$ cat config.mk
export PLATFORM = ihp-sg13g2
export DESIGN_NAME = sample_byte_packer
export DESIGN_NICKNAME = d
export VERILOG_FILES = /design/src/rtl/sample_byte_packer.sv
export SDC_FILE = /design/constraint.sdc
export NUM_CORES = 1
export LEC_CHECK = 0
export BUFFER_PORTS_ARGS = -buffer_cell sg13g2_buf_2
export CORE_ASPECT_RATIO = 1.25
export CORE_MARGIN = 24
export CORE_UTILIZATION = 60
export DETAILED_ROUTE_END_ITERATION = 10
export GPL_ROUTABILITY_DRIVEN = 0
export GPL_TIMING_DRIVEN = 0
export PLACE_DENSITY_LB_ADDON = 0.15
export SYNTH_ARGS = -nofsm -noshare
export SYNTH_HDL_FRONTEND = slang
export SYNTH_SLANG_ARGS = --single-unit
export TNS_END_PERCENT = 5
$ cat constraint.sdc
create_clock -name clk -period 1.5 [get_ports clk]
set_input_delay 0.075 -clock clk [delete_from_list [all_inputs] [get_ports clk]]
set_output_delay 0.075 -clock clk [all_outputs]
set_load 0.1 [all_outputs]
$ cat src/rtl/sample_byte_packer.sv
// sample_byte_packer
//   Buffers tagged samples {channel[5:0], data[9:0]} in a small circular FIFO
//   and serialises each one high byte first onto an 8-bit byte stream.
//   Samples whose ring (channel[5:3]) is masked off by ring_en are consumed
//   and counted, but never stored.
//
// Ports
//   clk, rst_n        clock (rising edge), asynchronous active-low reset
//   sample_valid/ready   input handshake; sample_ready is registered (!full)
//   channel, data     sample tag and value
//   ring_en           per-ring enable mask, quasi-static
//   byte_valid/ready  output handshake
//   byte_out          serialised byte; byte_last marks the low byte
//   fifo_count        samples currently buffered (excludes the one being sent)
//   drop_count        samples discarded by ring_en, saturating
//
// Handshake semantics (both sides): a transfer happens on a rising clk edge
// where valid and ready are both high. The source holds its payload stable and
// keeps valid asserted until that edge; ready may change freely.
//
// The output FSM state is the enum `state` (IDLE/HI/LO), readable
// hierarchically as a debug signal.
module sample_byte_packer #(
  parameter int NUM_BITS = 10,
  parameter int DEPTH    = 8
) (
  input  logic                     clk,
  input  logic                     rst_n,
  input  logic                     sample_valid,
  output logic                     sample_ready,
  input  logic [5:0]               channel,
  input  logic [NUM_BITS-1:0]      data,
  input  logic [7:0]               ring_en,
  output logic                     byte_valid,
  input  logic                     byte_ready,
  output logic [7:0]               byte_out,
  output logic                     byte_last,
  output logic [$clog2(DEPTH):0]   fifo_count,
  output logic [15:0]              drop_count
);

  localparam int PTR_W = $clog2(DEPTH);
  localparam int CNT_W = PTR_W + 1;
  localparam logic [CNT_W-1:0] FULL_CNT = CNT_W'(DEPTH);

  typedef enum logic [1:0] {
    ST_IDLE = 2'd0,
    ST_HI   = 2'd1,
    ST_LO   = 2'd2
  } state_t;

  state_t state, state_nxt;

  logic [15:0]      mem [DEPTH];
  logic [PTR_W-1:0] wr_ptr, rd_ptr;
  logic [15:0]      rd_word;
  logic [7:0]       lo_byte;      // low byte of the word currently being sent
  logic             ring_ok, accept, push, pop, fifo_empty;
  logic [CNT_W-1:0] count_nxt;
  logic             byte_valid_nxt, byte_last_nxt;
  logic [7:0]       byte_out_nxt;

  assign ring_ok    = ring_en[channel[5:3]];
  assign accept     = sample_valid && sample_ready;
  assign push       = accept && ring_ok;
  assign fifo_empty = (fifo_count == '0);
  assign rd_word    = mem[rd_ptr];

  // ---------------------------------------------------------------- FIFO
  always_ff @(posedge clk) begin
    if (push) mem[wr_ptr] <= {channel, data};
  end

  always_comb begin
    count_nxt = fifo_count;
    if (push && !pop)      count_nxt = fifo_count + CNT_W'(1);
    else if (!push && pop) count_nxt = fifo_count - CNT_W'(1);
  end

  // Pop is decided from the registered count, so a word pushed into an empty
  // FIFO only becomes visible to the FSM on the following cycle.
  // sample_ready follows the next count, so a pop while full reopens ready
  // only after the edge that performed it.
  always_ff @(posedge clk or negedge rst_n) begin
    if (!rst_n) begin
      wr_ptr       <= '0;
      rd_ptr       <= '0;
      fifo_count   <= '0;
      sample_ready <= 1'b0;
    end else begin
      if (push) wr_ptr <= wr_ptr + PTR_W'(1);
      if (pop)  rd_ptr <= rd_ptr + PTR_W'(1);
      fifo_count   <= count_nxt;
      sample_ready <= (count_nxt != FULL_CNT);
    end
  end

  always_ff @(posedge clk or negedge rst_n) begin
    if (!rst_n) begin
      drop_count <= '0;
    end else if (accept && !ring_ok && (drop_count != 16'hFFFF)) begin
      drop_count <= drop_count + 16'd1;
    end
  end

  // ---------------------------------------------------------------- FSM
  always_ff @(posedge clk or negedge rst_n) begin
    if (!rst_n) state <= ST_IDLE;
    else        state <= state_nxt;
  end

  always_comb begin
    state_nxt = state;
    pop       = 1'b0;
    case (state)
      ST_IDLE: begin
        if (!fifo_empty) begin
          pop       = 1'b1;
          state_nxt = ST_HI;
        end
      end
      ST_HI: begin
        if (byte_ready) state_nxt = ST_LO;
      end
      ST_LO: begin
        if (byte_ready) begin
          // Chain straight into the next sample to avoid a bubble.
          if (!fifo_empty) begin
            pop       = 1'b1;
            state_nxt = ST_HI;
          end else begin
            state_nxt = ST_IDLE;
          end
        end
      end
      default: state_nxt = ST_IDLE;
    endcase
  end

  always_comb begin
    byte_valid_nxt = byte_valid;
    byte_out_nxt   = byte_out;
    byte_last_nxt  = byte_last;
    if (pop) begin
      byte_valid_nxt = 1'b1;
      byte_out_nxt   = rd_word[15:8];
      byte_last_nxt  = 1'b0;
    end else if ((state == ST_HI) && byte_ready) begin
      byte_out_nxt   = lo_byte;
      byte_last_nxt  = 1'b1;
    end else if ((state == ST_LO) && byte_ready) begin
      byte_valid_nxt = 1'b0;
      byte_last_nxt  = 1'b0;
    end
  end

  always_ff @(posedge clk or negedge rst_n) begin
    if (!rst_n) begin
      byte_valid <= 1'b0;
      byte_out   <= '0;
      byte_last  <= 1'b0;
      lo_byte    <= '0;
    end else begin
      byte_valid <= byte_valid_nxt;
      byte_out   <= byte_out_nxt;
      byte_last  <= byte_last_nxt;
      if (pop) lo_byte <= rd_word[7:0];
    end
  end

endmodule
==> impl_metrics.yaml, run 1 <==
floorplanning:
  rows: 46
  core_mm2: 0.0246
  taps: 0
  die_w_um: 190
  pin_count: 59
  die_y_um: 226
  start_util: 0.615
  die-area_mm2: 0.0429
synth:
  ys_types: 36
  synth.top_cells.by_area: "dfrbpq_1 (57%), mux2_1 (19%), mux4_1 (8.3%)"
  synthCells: 586
  yosysTopAreaCell: "dfrbpq_1"
  synth_top_area_share: 0.566
  ys.flop_type: "dfrbpq_1"
  ys_seq_area_frac: 0.566
  syn_area_mm2: 0.0151
  syn_avg_cell_area_um2: 25.8
  synth_warnings: 1
  synth-seq-cells: 175
clocking:
  clk_pin_slew_ns: 0.03
  htreeDepth: 5
  cts_buffers: 49
  cts-root-buf: "buf_8"
  cts.path.max_buffers: 3
  cts_sinks: 175
  worst_skew_pair.late_latency_ns: 0.37
  cts_tree: "built"
setup_path:
  crit_chain: "buf_2, buf_2, nor4_2, buf_1, buf_2, nor2_1, a22oi_1, buf_4, mux2_1"
  cp_slowest_cell: "dfrbpq_2"
  crit_top_cell: "buf_2"
  crit_fanout: 8
  criticalPathCategory: "reg -> reg"
  max_stage_delay_ns: 0.18
  end_kind: "flip-flop"
  cp.required_ns: 1.74
  start_kind: "flip-flop"
  cp_data_arrival_time_ns: 1.68
timing:
  min_period_over_period: 0.961
  fin_skew_ns: 0.00974
  timing.fmax_mhz: 694
  tightest_slew_ns: 0.298
  finalHoldViolCount: 0
  drv_slew: 0
  drv_fanout: 1
  setup_viol: 0
  post-route-min-period_ns: 1.44
  maxSlewHeadroom: 0.881
  whs_ns: 0.0612
routing:
  detail_route.wl_per_cell_um: 31.7
  drc: 0
  wl_um: 27700
  viasPerCell: 6.19
  antenna_left: 0
  num_vias: 5419
  drt_first_pass_iters: 4
  initialDrtViolationCount: 266
placement:
  postPlaceCellArea_mm2: 0.0167
  place_inst: 787
  hpwl_um: 20000
  io_buffers: 42
outcome:
  status: "complete, but fails checks"
  violations: "max-fanout violations"
job:
  max_cap_viol_count: 0
grt:
  grt_overflow: 0
  grt_pass1_vias: 5669
  grt_pass1_wl_um: 42300
  antenna_found_initial: 0
  grt_max_degree: 17
  grt_usage: 0.0875
pwr:
  power_w: 0.0212
  power.static_leakage_nw: 540
  ir_drop_mv: 11.8
  power.density_mw_per_mm2: 1130
finish:
  drive_gt1_frac: 0.184
  layout_common_cells: "dfrbpq_1 (171), mux2_1 (159), tiehi (128)"
  num-nets-final: 889
  instances_no_fill: 875
  fin_area_mm2: 0.0188
  syn2layout_area_growth_pct: 23.9
  n_fill_cell: 892
  layout_commonest_cell: "dfrbpq_1"
  n_antenna_cell: 0
worst_hold_path:
  hold_path_class: "in -> reg"
-- power by group --
group          total, W  switching (W)  internal, W
Clock           0.00472        0.00152      0.00320
Combinational   0.00645        0.00307      0.00338
Sequential       0.0101       0.000764      0.00930
Total            0.0212        0.00536       0.0159
-- flip-flops by register name, indices dropped and copies added, names as in the netlist --
| signal | cells |
|---|---|
| byte_last | 1 |
| byte_out | 8 |
| byte_valid | 1 |
| drop_count | 16 |
| fifo_count | 4 |
| lo_byte | 8 |
| mem | 128 |
| rd_ptr | 3 |
| sample_ready | 1 |
| state | 2 |
| wr_ptr | 3 |
-- cells by family after synthesis --
logic type / after synthesis / synth area share
and+or+nand+nor: 100 / 0.0632
muxes: 192 / 0.274
buffers and inverters: 69 / 0.0593
DFF: 175 / 0.566
other: 1 / 0.000479
AOI/OAI and AO/OA: 28 / 0.0170
xor gates and xnor gates: 21 / 0.0201
-- per-stage QoR --
stage	setup WS, ns	setup TNS (ns)	utilization
4_1_cts	0.00248	0	0.757
3_5_place_dp	-0.743	-36.47	0.677
3_3_place_gp	-0.222	-1.93	0.668
2_1_floorplan	-0.0293	-0.889	-
6_report	0.0581	0	0.762
5_1_grt	-0.00826	-0.0141	0.762
-- repair_timing --
item	in CTS	in global routing
pin swaps	5	6
hold buffers	15	0
setup buffers	2	7
setup endpoints to repair	92	67
hold endpoints to repair	81	0
gates resized for setup	32	14
-- cells in the mapped netlist (9+ instances only) --
library cell and instances:
nand2b_1 13, nand2_1 15, mux2_1 159, buf_2 10, dfrbpq_1 175, buf_8 9, nand3_1 10, o21ai_1 13
buf_1 29, xnor2_1 15, mux4_1 33, a21oi_1 13, nor2_1 17
-- final timing paths --
check | start | end | slack [ns] | depth (start not counted)
setup reg to reg | fifo_count[0]$_DFF_PN0_ | byte_out[0]$_DFFE_PN0P_ | 0.06 | 9
hold reg to reg | drop_count[3]$_DFFE_PN0P_ | drop_count[3]$_DFFE_PN0P_ | 0.30 | 1
hold / removal | byte_ready | byte_valid$_DFFE_PN0P_ | 0.06 | 3
min in group asynchronous | rst_n | lo_byte[1]$_DFFE_PN0P_ | 0.21 | 3
max in group asynchronous | rst_n | drop_count[3]$_DFFE_PN0P_ | 0.93 | 4
setup / recovery | fifo_count[0]$_DFF_PN0_ | byte_out[0]$_DFFE_PN0P_ | 0.06 | 9
-- worst max-delay path, delay by kind of cell (launching register included) --
kind / cells / cell delay, ns
buffers and inverters: 5 / 0.57
muxes: 1 / 0.18
DFF: 1 / 0.18
and+or+nand+nor: 2 / 0.26
AOI/OAI and AO/OA: 1 / 0.14
-- metal layers --
metal   part of all wire  global-route usage  routed length (µm)  vias up
Metal1                 -                   -                   -     2725
Metal2              0.57               0.237               15800     2572
Metal3              0.40               0.125               11200      122
Metal4             0.027                   0                 736        0
Metal5                 0                   0                   0        -
-- final cells by class --
class,instances,area (µm²),area share
Buffer,59,889,0.0474
Clock buffer,50,1510,0.0806
Clock inverter,15,81.6,0.00435
Inverter,9,56.2,0.00300
Multi-Input combinational cell,341,5670,0.302
Sequential cell,175,8580,0.457
Tie cell,128,929,0.0495
Timing Repair Buffer,98,1040,0.0555
(Power assumes the default switching activity.)
==> inputs of run 2 (changes only) <==
--- a/config.mk
+++ b/config.mk
@@ -5,8 +5,8 @@
 export SDC_FILE = /design/constraint.sdc
 export NUM_CORES = 1
 export LEC_CHECK = 0
+export ABC_AREA = 1
 export BUFFER_PORTS_ARGS = -buffer_cell sg13g2_buf_2
-export CORE_ASPECT_RATIO = 1.25
 export CORE_MARGIN = 24
 export CORE_UTILIZATION = 60
 export DETAILED_ROUTE_END_ITERATION = 10
==> run 2 against run 1 <==
- sequential share of layout area down 0.55 points
- sequential power about the same
- clock skew barely moved
- critical path type unchanged
- core utilization grew 1.6 points
- fmax decreased by 4.5%
- count of clock-buffer cells in the layout unchanged
- total power shrank 3.2%
- the run ends with max-fanout violations, negative setup slack unresolved
- synthesized cell count increased by 58%
- final cell count is 45% higher
==> impl_metrics.yaml, run 2 <==
outcome:
  violations: "max-fanout violations, negative setup slack"
  status: "complete, but fails checks"
finish:
  drive_gt1_frac: 0.173
  ff_latch_area_mm2: 0.00858
  n_antenna_cell: 0
  n_fill_cell: 1002
  num-nets-final: 1279
  final_core_util: 0.778
  multi_input_area_mm2: 0.00570
  regMostFlops: "mem"
  layout_common_cells: "nand2_1 (177), dfrbpq_1 (171), o21ai_1 (153)"
  largest_register_ffs: 128
  top_regs: "mem x128, drop_count x16"
  syn2layout_area_growth_pct: 27.0
  instances_no_fill: 1265
  layout_commonest_cell: "nand2_1"
clocking:
  cts_sinks: 175
  htreeDepth: 5
  clk_pin_slew_ns: 0.03
  cts.path.max_buffers: 3
  worst_skew_pair.late_latency_ns: 0.38
  cts_tree: "built"
  cts_buffers: 49
  cts-root-buf: "buf_8"
worst_hold_path:
  min_to: "mem[2][13]$_DFFE_PP_"
  hold_path_class: "in -> reg"
  worstHoldPathCells: 4
  holdCritStartpoint: "channel[3]"
pwr:
  ir_drop_mv: 23.6
  seqPwrFrac: 0.480
  p_int_w: 0.0144
  power.switching_w: 0.00613
  clkPwrFrac: 0.232
  power.density_mw_per_mm2: 1080
  power.static_leakage_nw: 477
  p_sw_frac: 0.298
  power_frac_comb: 0.288
  power_w: 0.0206
floorplanning:
  die-area_mm2: 0.0424
  rows: 41
  pin_count: 59
  core_mm2: 0.0244
  start_util: 0.613
  die_w_um: 206
  taps: 0
  die_y_um: 206
setup_path:
  cp.required_ns: 1.75
  reg2reg_to: "drop_count[3]$_DFFE_PN0P_"
  cpLargestDelayFamily: "simple AND/OR/NAND/NOR gates"
  rr_worst_depth: 13
  start_kind: "flip-flop"
  max_stage_delay_ns: 0.19
  r2r_slack_ns: -0.01
  end_kind: "flip-flop"
  cp_slowest_cell: "dfrbpq_2"
  critPathBufInv: 3
  cp.depth: 13
  rr_startpoint: "drop_count[1]$_DFFE_PN0P_"
  crit_chain: "nand2_2, nor3_2, nand4_1, nor3_2, nand3_1, nor3_2, nand3_1, buf_4, nand2_2, buf_8, buf_16, nand2_2, nand2_2"
  crit_fanout: 8
  criticalPathCategory: "reg -> reg"
  crit_top_cell: "nand2_2"
  startpoint: "drop_count[1]$_DFFE_PN0P_"
  cp_data_arrival_time_ns: 1.76
timing:
  setup_viol: 3
  post-route-min-period_ns: 1.51
  maxSlewHeadroom: 0.884
  timing.fmax_mhz: 662
  fin_skew_ns: 0.00945
  drv_slew: 0
  min_period_over_period: 1.01
  rsz0062_at_grt: "yes"
  worst_slack_ns: -0.00952
  finalHoldViolCount: 0
  drv_fanout: 1
  tightest_slew_ns: 0.292
routing:
  drt_first_pass_iters: 4
  drc: 0
  detail_route.wl_per_cell_um: 27.5
  num_vias: 7528
  initialDrtViolationCount: 461
  antenna_left: 0
  viasPerCell: 5.95
  wl_um: 34800
grt:
  grt_pass1_vias: 7616
  antenna_found_initial: 0
  grt_max_degree: 17
  grt_overflow: 0
  grt_pass1_wl_um: 52400
  grt_usage: 0.110
synth:
  synth_common_cells: "nand2_1 (187), dfrbpq_1 (175), o21ai_1 (153)"
  synth-seq-cells: 175
  yosysTopAreaCell: "dfrbpq_1"
  ys_seq_area_frac: 0.574
  ys_types: 23
  synthCells: 927
  ys.flop_type: "dfrbpq_1"
  syn_avg_cell_area_um2: 16.1
  syn_area_mm2: 0.0149
  yosysMostFrequentCell: "nand2_1"
  synth_warnings: 1
  synth.top_cells.by_area: "dfrbpq_1 (57%), o21ai_1 (9.3%), nand2_1 (9.1%)"
  synth_top_area_share: 0.574
placement:
  hpwl_um: 25300
  io_buffers: 58
  pre_cts_slack_ns: -0.803
  place_inst: 1173
job:
  max_cap_viol_count: 0
==> run 2: cell types whose count changed after synthesis, sizes merged, moves of 9 or more <==
cell,delta
nand2,+194
mux2,-159
o21ai,+140
nand3,+98
nand2b,+56
inv,+42
mux4,-33
a21oi,+20
a22oi,+12
nor2,+10
nor4,-9
==> run 2: power groups by stage <==
stage                     Combinational (W)  Clock [W]  Sequential [W]
after floorplan                     0.00303          0          0.0105
after global placement              0.00507          0         0.00985
after detailed placement            0.00544          0         0.00990
after CTS                           0.00566    0.00476         0.00985
after global routing                0.00647    0.00495          0.0100
final                               0.00593    0.00476         0.00987
==> run 2: worst max path at each step <==
stage                                      to  slack (ns)
CTS                 drop_count[4]$_DFFE_PN0P_       -0.04
floorplan           drop_count[4]$_DFFE_PN0P_       -0.31
finish              drop_count[3]$_DFFE_PN0P_       -0.01
global placement          mem[0][8]$_DFFE_PP_       -0.39
global route        drop_count[4]$_DFFE_PN0P_       -0.10
detailed placement        mem[4][4]$_DFFE_PP_       -0.80
==> run 2: repair_timing <==
action,CTS,global route
pin swaps,10,15
endpoints found under the setup margin,162,149
hold buffers,3,0
endpoints found under the hold margin,5,0
gates resized for setup,36,50
setup buffers,18,9
==> run 2: stage by stage <==
stage / setup TNS [ns] / instance area [µm²] / hold slack (ns)
finish: -0.0195 / 19000 / 0.0142
global route: -1.19 / 19000 / 0.0214
CTS: -0.334 / 18800 / 0.00111
detailed placement: -95.04 / 16800 / 0.280
global placement: -44.97 / 16400 / 0.275
floorplan: -4.56 / 15900 / 0.172
==> run 2: kinds of logic after synthesis <==
family                    synth area share
and+or+nand+nor                      0.240
AOI/OAI and AO/OA                    0.123
DFF                                  0.574
buffers and inverters               0.0489
xor gates and xnor gates            0.0136
other                             0.000486
==> run 2: worst min-delay path, cell delays in order <==
cell,delay (ns)
buf_2,0.06
inv_1,0.04
buf_2,0.10
o21ai_1,0.07
==> run 2: cell type report <==
class / instances / share of cell area
tie cells: 128 / 0.0489
multi-input cells: 645 / 0.300
plain buffers: 55 / 0.0251
flip-flops and latches: 175 / 0.452
clock buffers: 50 / 0.0796
clock inverters: 15 / 0.00430
repair buffers: 146 / 0.0747
inverters: 51 / 0.0150
==> run 2: routing by layer <==
metal	vias up	wire [µm]	GRT usage	share of wire
Metal2	3498	17000	0.261	0.49
Metal1	3751	-	-	-
Metal3	272	15900	0.183	0.46
Metal4	7	1750	0.00241	0.050
Metal5	-	66	0	0.0019
==> inputs of run 3 (changes only) <==
--- a/config.mk
+++ b/config.mk
@@ -12,6 +12,7 @@
 export DETAILED_ROUTE_END_ITERATION = 10
 export GPL_ROUTABILITY_DRIVEN = 0
 export GPL_TIMING_DRIVEN = 0
+export HOLD_SLACK_MARGIN = 0.05
 export PLACE_DENSITY_LB_ADDON = 0.15
 export SYNTH_ARGS = -nofsm -noshare
 export SYNTH_HDL_FRONTEND = slang
==> run 3 against run 2 <==
- the flow still finishes with violations (max-fanout violations, negative setup slack)
- first-iteration DRC count down 5.0%
- sequential cell count unchanged
- final cell count up 0.79%
- non-clock buffer count up 10
- largest cell class unchanged
- highest routed layer unchanged
==> impl_metrics.yaml, run 3 (synthesized netlist as in run 2, its figures left out) <==
setup_path:
  rr_startpoint: "drop_count[1]$_DFFE_PN0P_"
  crit_path_end: "drop_count[3]$_DFFE_PN0P_"
  reg2reg_to: "drop_count[3]$_DFFE_PN0P_"
  start_kind: "flip-flop"
  cp.depth: 13
  max_stage_delay_ns: 0.19
  cpLargestDelayFamily: "simple AND/OR/NAND/NOR gates"
  rr_worst_depth: 13
  r2r_slack_ns: -0.02
  critPathBufInv: 3
  criticalPathCategory: "reg -> reg"
  crit_top_cell: "nand2_2"
  crit_chain: "nand2_2, nor3_2, nand4_1, nor3_2, nand3_1, nor3_2, nand3_1, buf_4, nand2_2, buf_8, buf_16, nand2_2, nand2_2"
  crit_fanout: 8
  startpoint: "drop_count[1]$_DFFE_PN0P_"
  end_kind: "flip-flop"
  cp_slowest_cell: "dfrbpq_2"
  cp_data_arrival_time_ns: 1.77
  cp.required_ns: 1.76
finish:
  regMostFlops: "mem"
  largest_register_ffs: 128
  fin_area_mm2: 0.0192
  n_fill_cell: 994
  layout_common_cells: "nand2_1 (177), dfrbpq_1 (171), o21ai_1 (153)"
  top_regs: "mem x128, drop_count x16"
  instances_no_fill: 1275
  num-nets-final: 1289
  n_antenna_cell: 0
  drive_gt1_frac: 0.172
  layout_commonest_cell: "nand2_1"
  syn2layout_area_growth_pct: 28.1
timing:
  setup_viol: 7
  tightest_slew_ns: 0.285
  drv_fanout: 1
  post-route-min-period_ns: 1.52
  timing.fmax_mhz: 659
  drv_slew: 0
  min_period_over_period: 1.01
  worst_slack_ns: -0.0164
  fin_skew_ns: 0.00838
  rsz0062_at_grt: "yes"
  finalHoldViolCount: 0
  maxSlewHeadroom: 0.886
clocking:
  htreeDepth: 5
  cts_buffers: 49
  cts.path.max_buffers: 3
  cts_sinks: 175
  worst_skew_pair.late_latency_ns: 0.38
  cts_tree: "built"
  cts-root-buf: "buf_8"
  clk_pin_slew_ns: 0.03
grt:
  grt_overflow: 0
  grt_use_metal3: 0.183
  grt_util_metal2: 0.262
  grt_pass1_wl_um: 52600
  gr-max-usage-layer: "Metal2"
  grt_usage: 0.110
  antenna_found_initial: 0
  metal4_usage: 0.00241
  grt_max_degree: 17
  grt_pass1_vias: 7649
routing:
  wl_metal2_um: 17000
  wl_um: 34700
  antenna_left: 0
  wl_metal4_um: 1820
  drc: 0
  initialDrtViolationCount: 438
  wl_metal3_um: 15900
  drt_first_pass_iters: 4
  viasPerCell: 5.89
  detail_route.wl_per_cell_um: 27.2
  num_vias: 7515
pwr:
  ir_drop_mv: 23.6
  power.density_mw_per_mm2: 1070
  power_w: 0.0206
  power.static_leakage_nw: 470
floorplanning:
  rows: 41
  pin_count: 59
  die_w_um: 206
  die_y_um: 206
  core_mm2: 0.0244
  die-area_mm2: 0.0424
  start_util: 0.613
  taps: 0
outcome:
  violations: "max-fanout violations, negative setup slack"
  status: "complete, but fails checks"
worst_hold_path:
  hold_path_class: "in -> reg"
placement:
  hpwl_um: 25300
  place_inst: 1173
  postPlaceCellArea_mm2: 0.0168
  io_buffers: 58
job:
  max_cap_viol_count: 0
[run 3: worst min path at each step]
stage / start / end / cells past startpoint
floorplan: rst_n / byte_last$_DFFE_PN0P_ / 0
global placement: mem[5][6]$_DFFE_PP_ / mem[5][6]$_DFFE_PP_ / 2
detailed placement: mem[5][6]$_DFFE_PP_ / mem[5][6]$_DFFE_PP_ / 2
CTS: data[3] / mem[2][3]$_DFFE_PP_ / 3
global route: rst_n / rd_ptr[2]$_DFFE_PN0P_ / 2
finish: data[3] / mem[1][3]$_DFFE_PP_ / 3
[run 3: layer usage]
layer | share of wire | up-vias
Metal5 | 0.00086 | -
Metal4 | 0.052 | 2
Metal3 | 0.46 | 267
Metal2 | 0.49 | 3476
Metal1 | - | 3770
[run 3: power by group]
group	switching (W)	internal [W]	total, W
Sequential	0.000702	0.00918	0.00988
Combinational	0.00387	0.00207	0.00594
Clock	0.00156	0.00320	0.00476
Total	0.00614	0.0144	0.0206
[run 3: per-stage QoR]
step,hold slack [ns],TNS (ns),setup WS (ns),utilization
6_report,0.0581,-0.0574,-0.0164,0.785
5_1_grt,0.0659,-1.19,-0.102,0.785
4_1_cts,0.0517,-0.334,-0.0387,0.776
3_5_place_dp,0.280,-95.04,-0.803,0.690
3_3_place_gp,0.275,-44.97,-0.388,0.672
2_1_floorplan,0.172,-4.56,-0.307,-
[run 3: final cells by class]
cell class / instances / area [µm²] / share of cell area
repair buffers: 156 / 1580 / 0.0826
multi-input cells: 645 / 5700 / 0.298
inverters: 51 / 285 / 0.0149
tie cells: 128 / 929 / 0.0485
clock inverters: 15 / 81.6 / 0.00426
clock buffers: 50 / 1510 / 0.0789
flip-flops and latches: 175 / 8580 / 0.448
plain buffers: 55 / 477 / 0.0249
[run 3: timing repair]
item / 4_1_cts / 5_1_grt
endpoints found under the setup margin: 162 / 149
pin swaps: 10 / 15
setup buffers: 18 / 9
resized for setup: 36 / 50
hold endpoints to repair: 73 / 0
hold buffers: 13 / 0
[run 3: tightest hold or removal path, delay by kind of cell]
| family | cells | cell delay, ns |
|---|---|---|
| AO/OA/AOI/OAI | 1 | 0.10 |
| buffers and inverters | 2 | 0.22 |
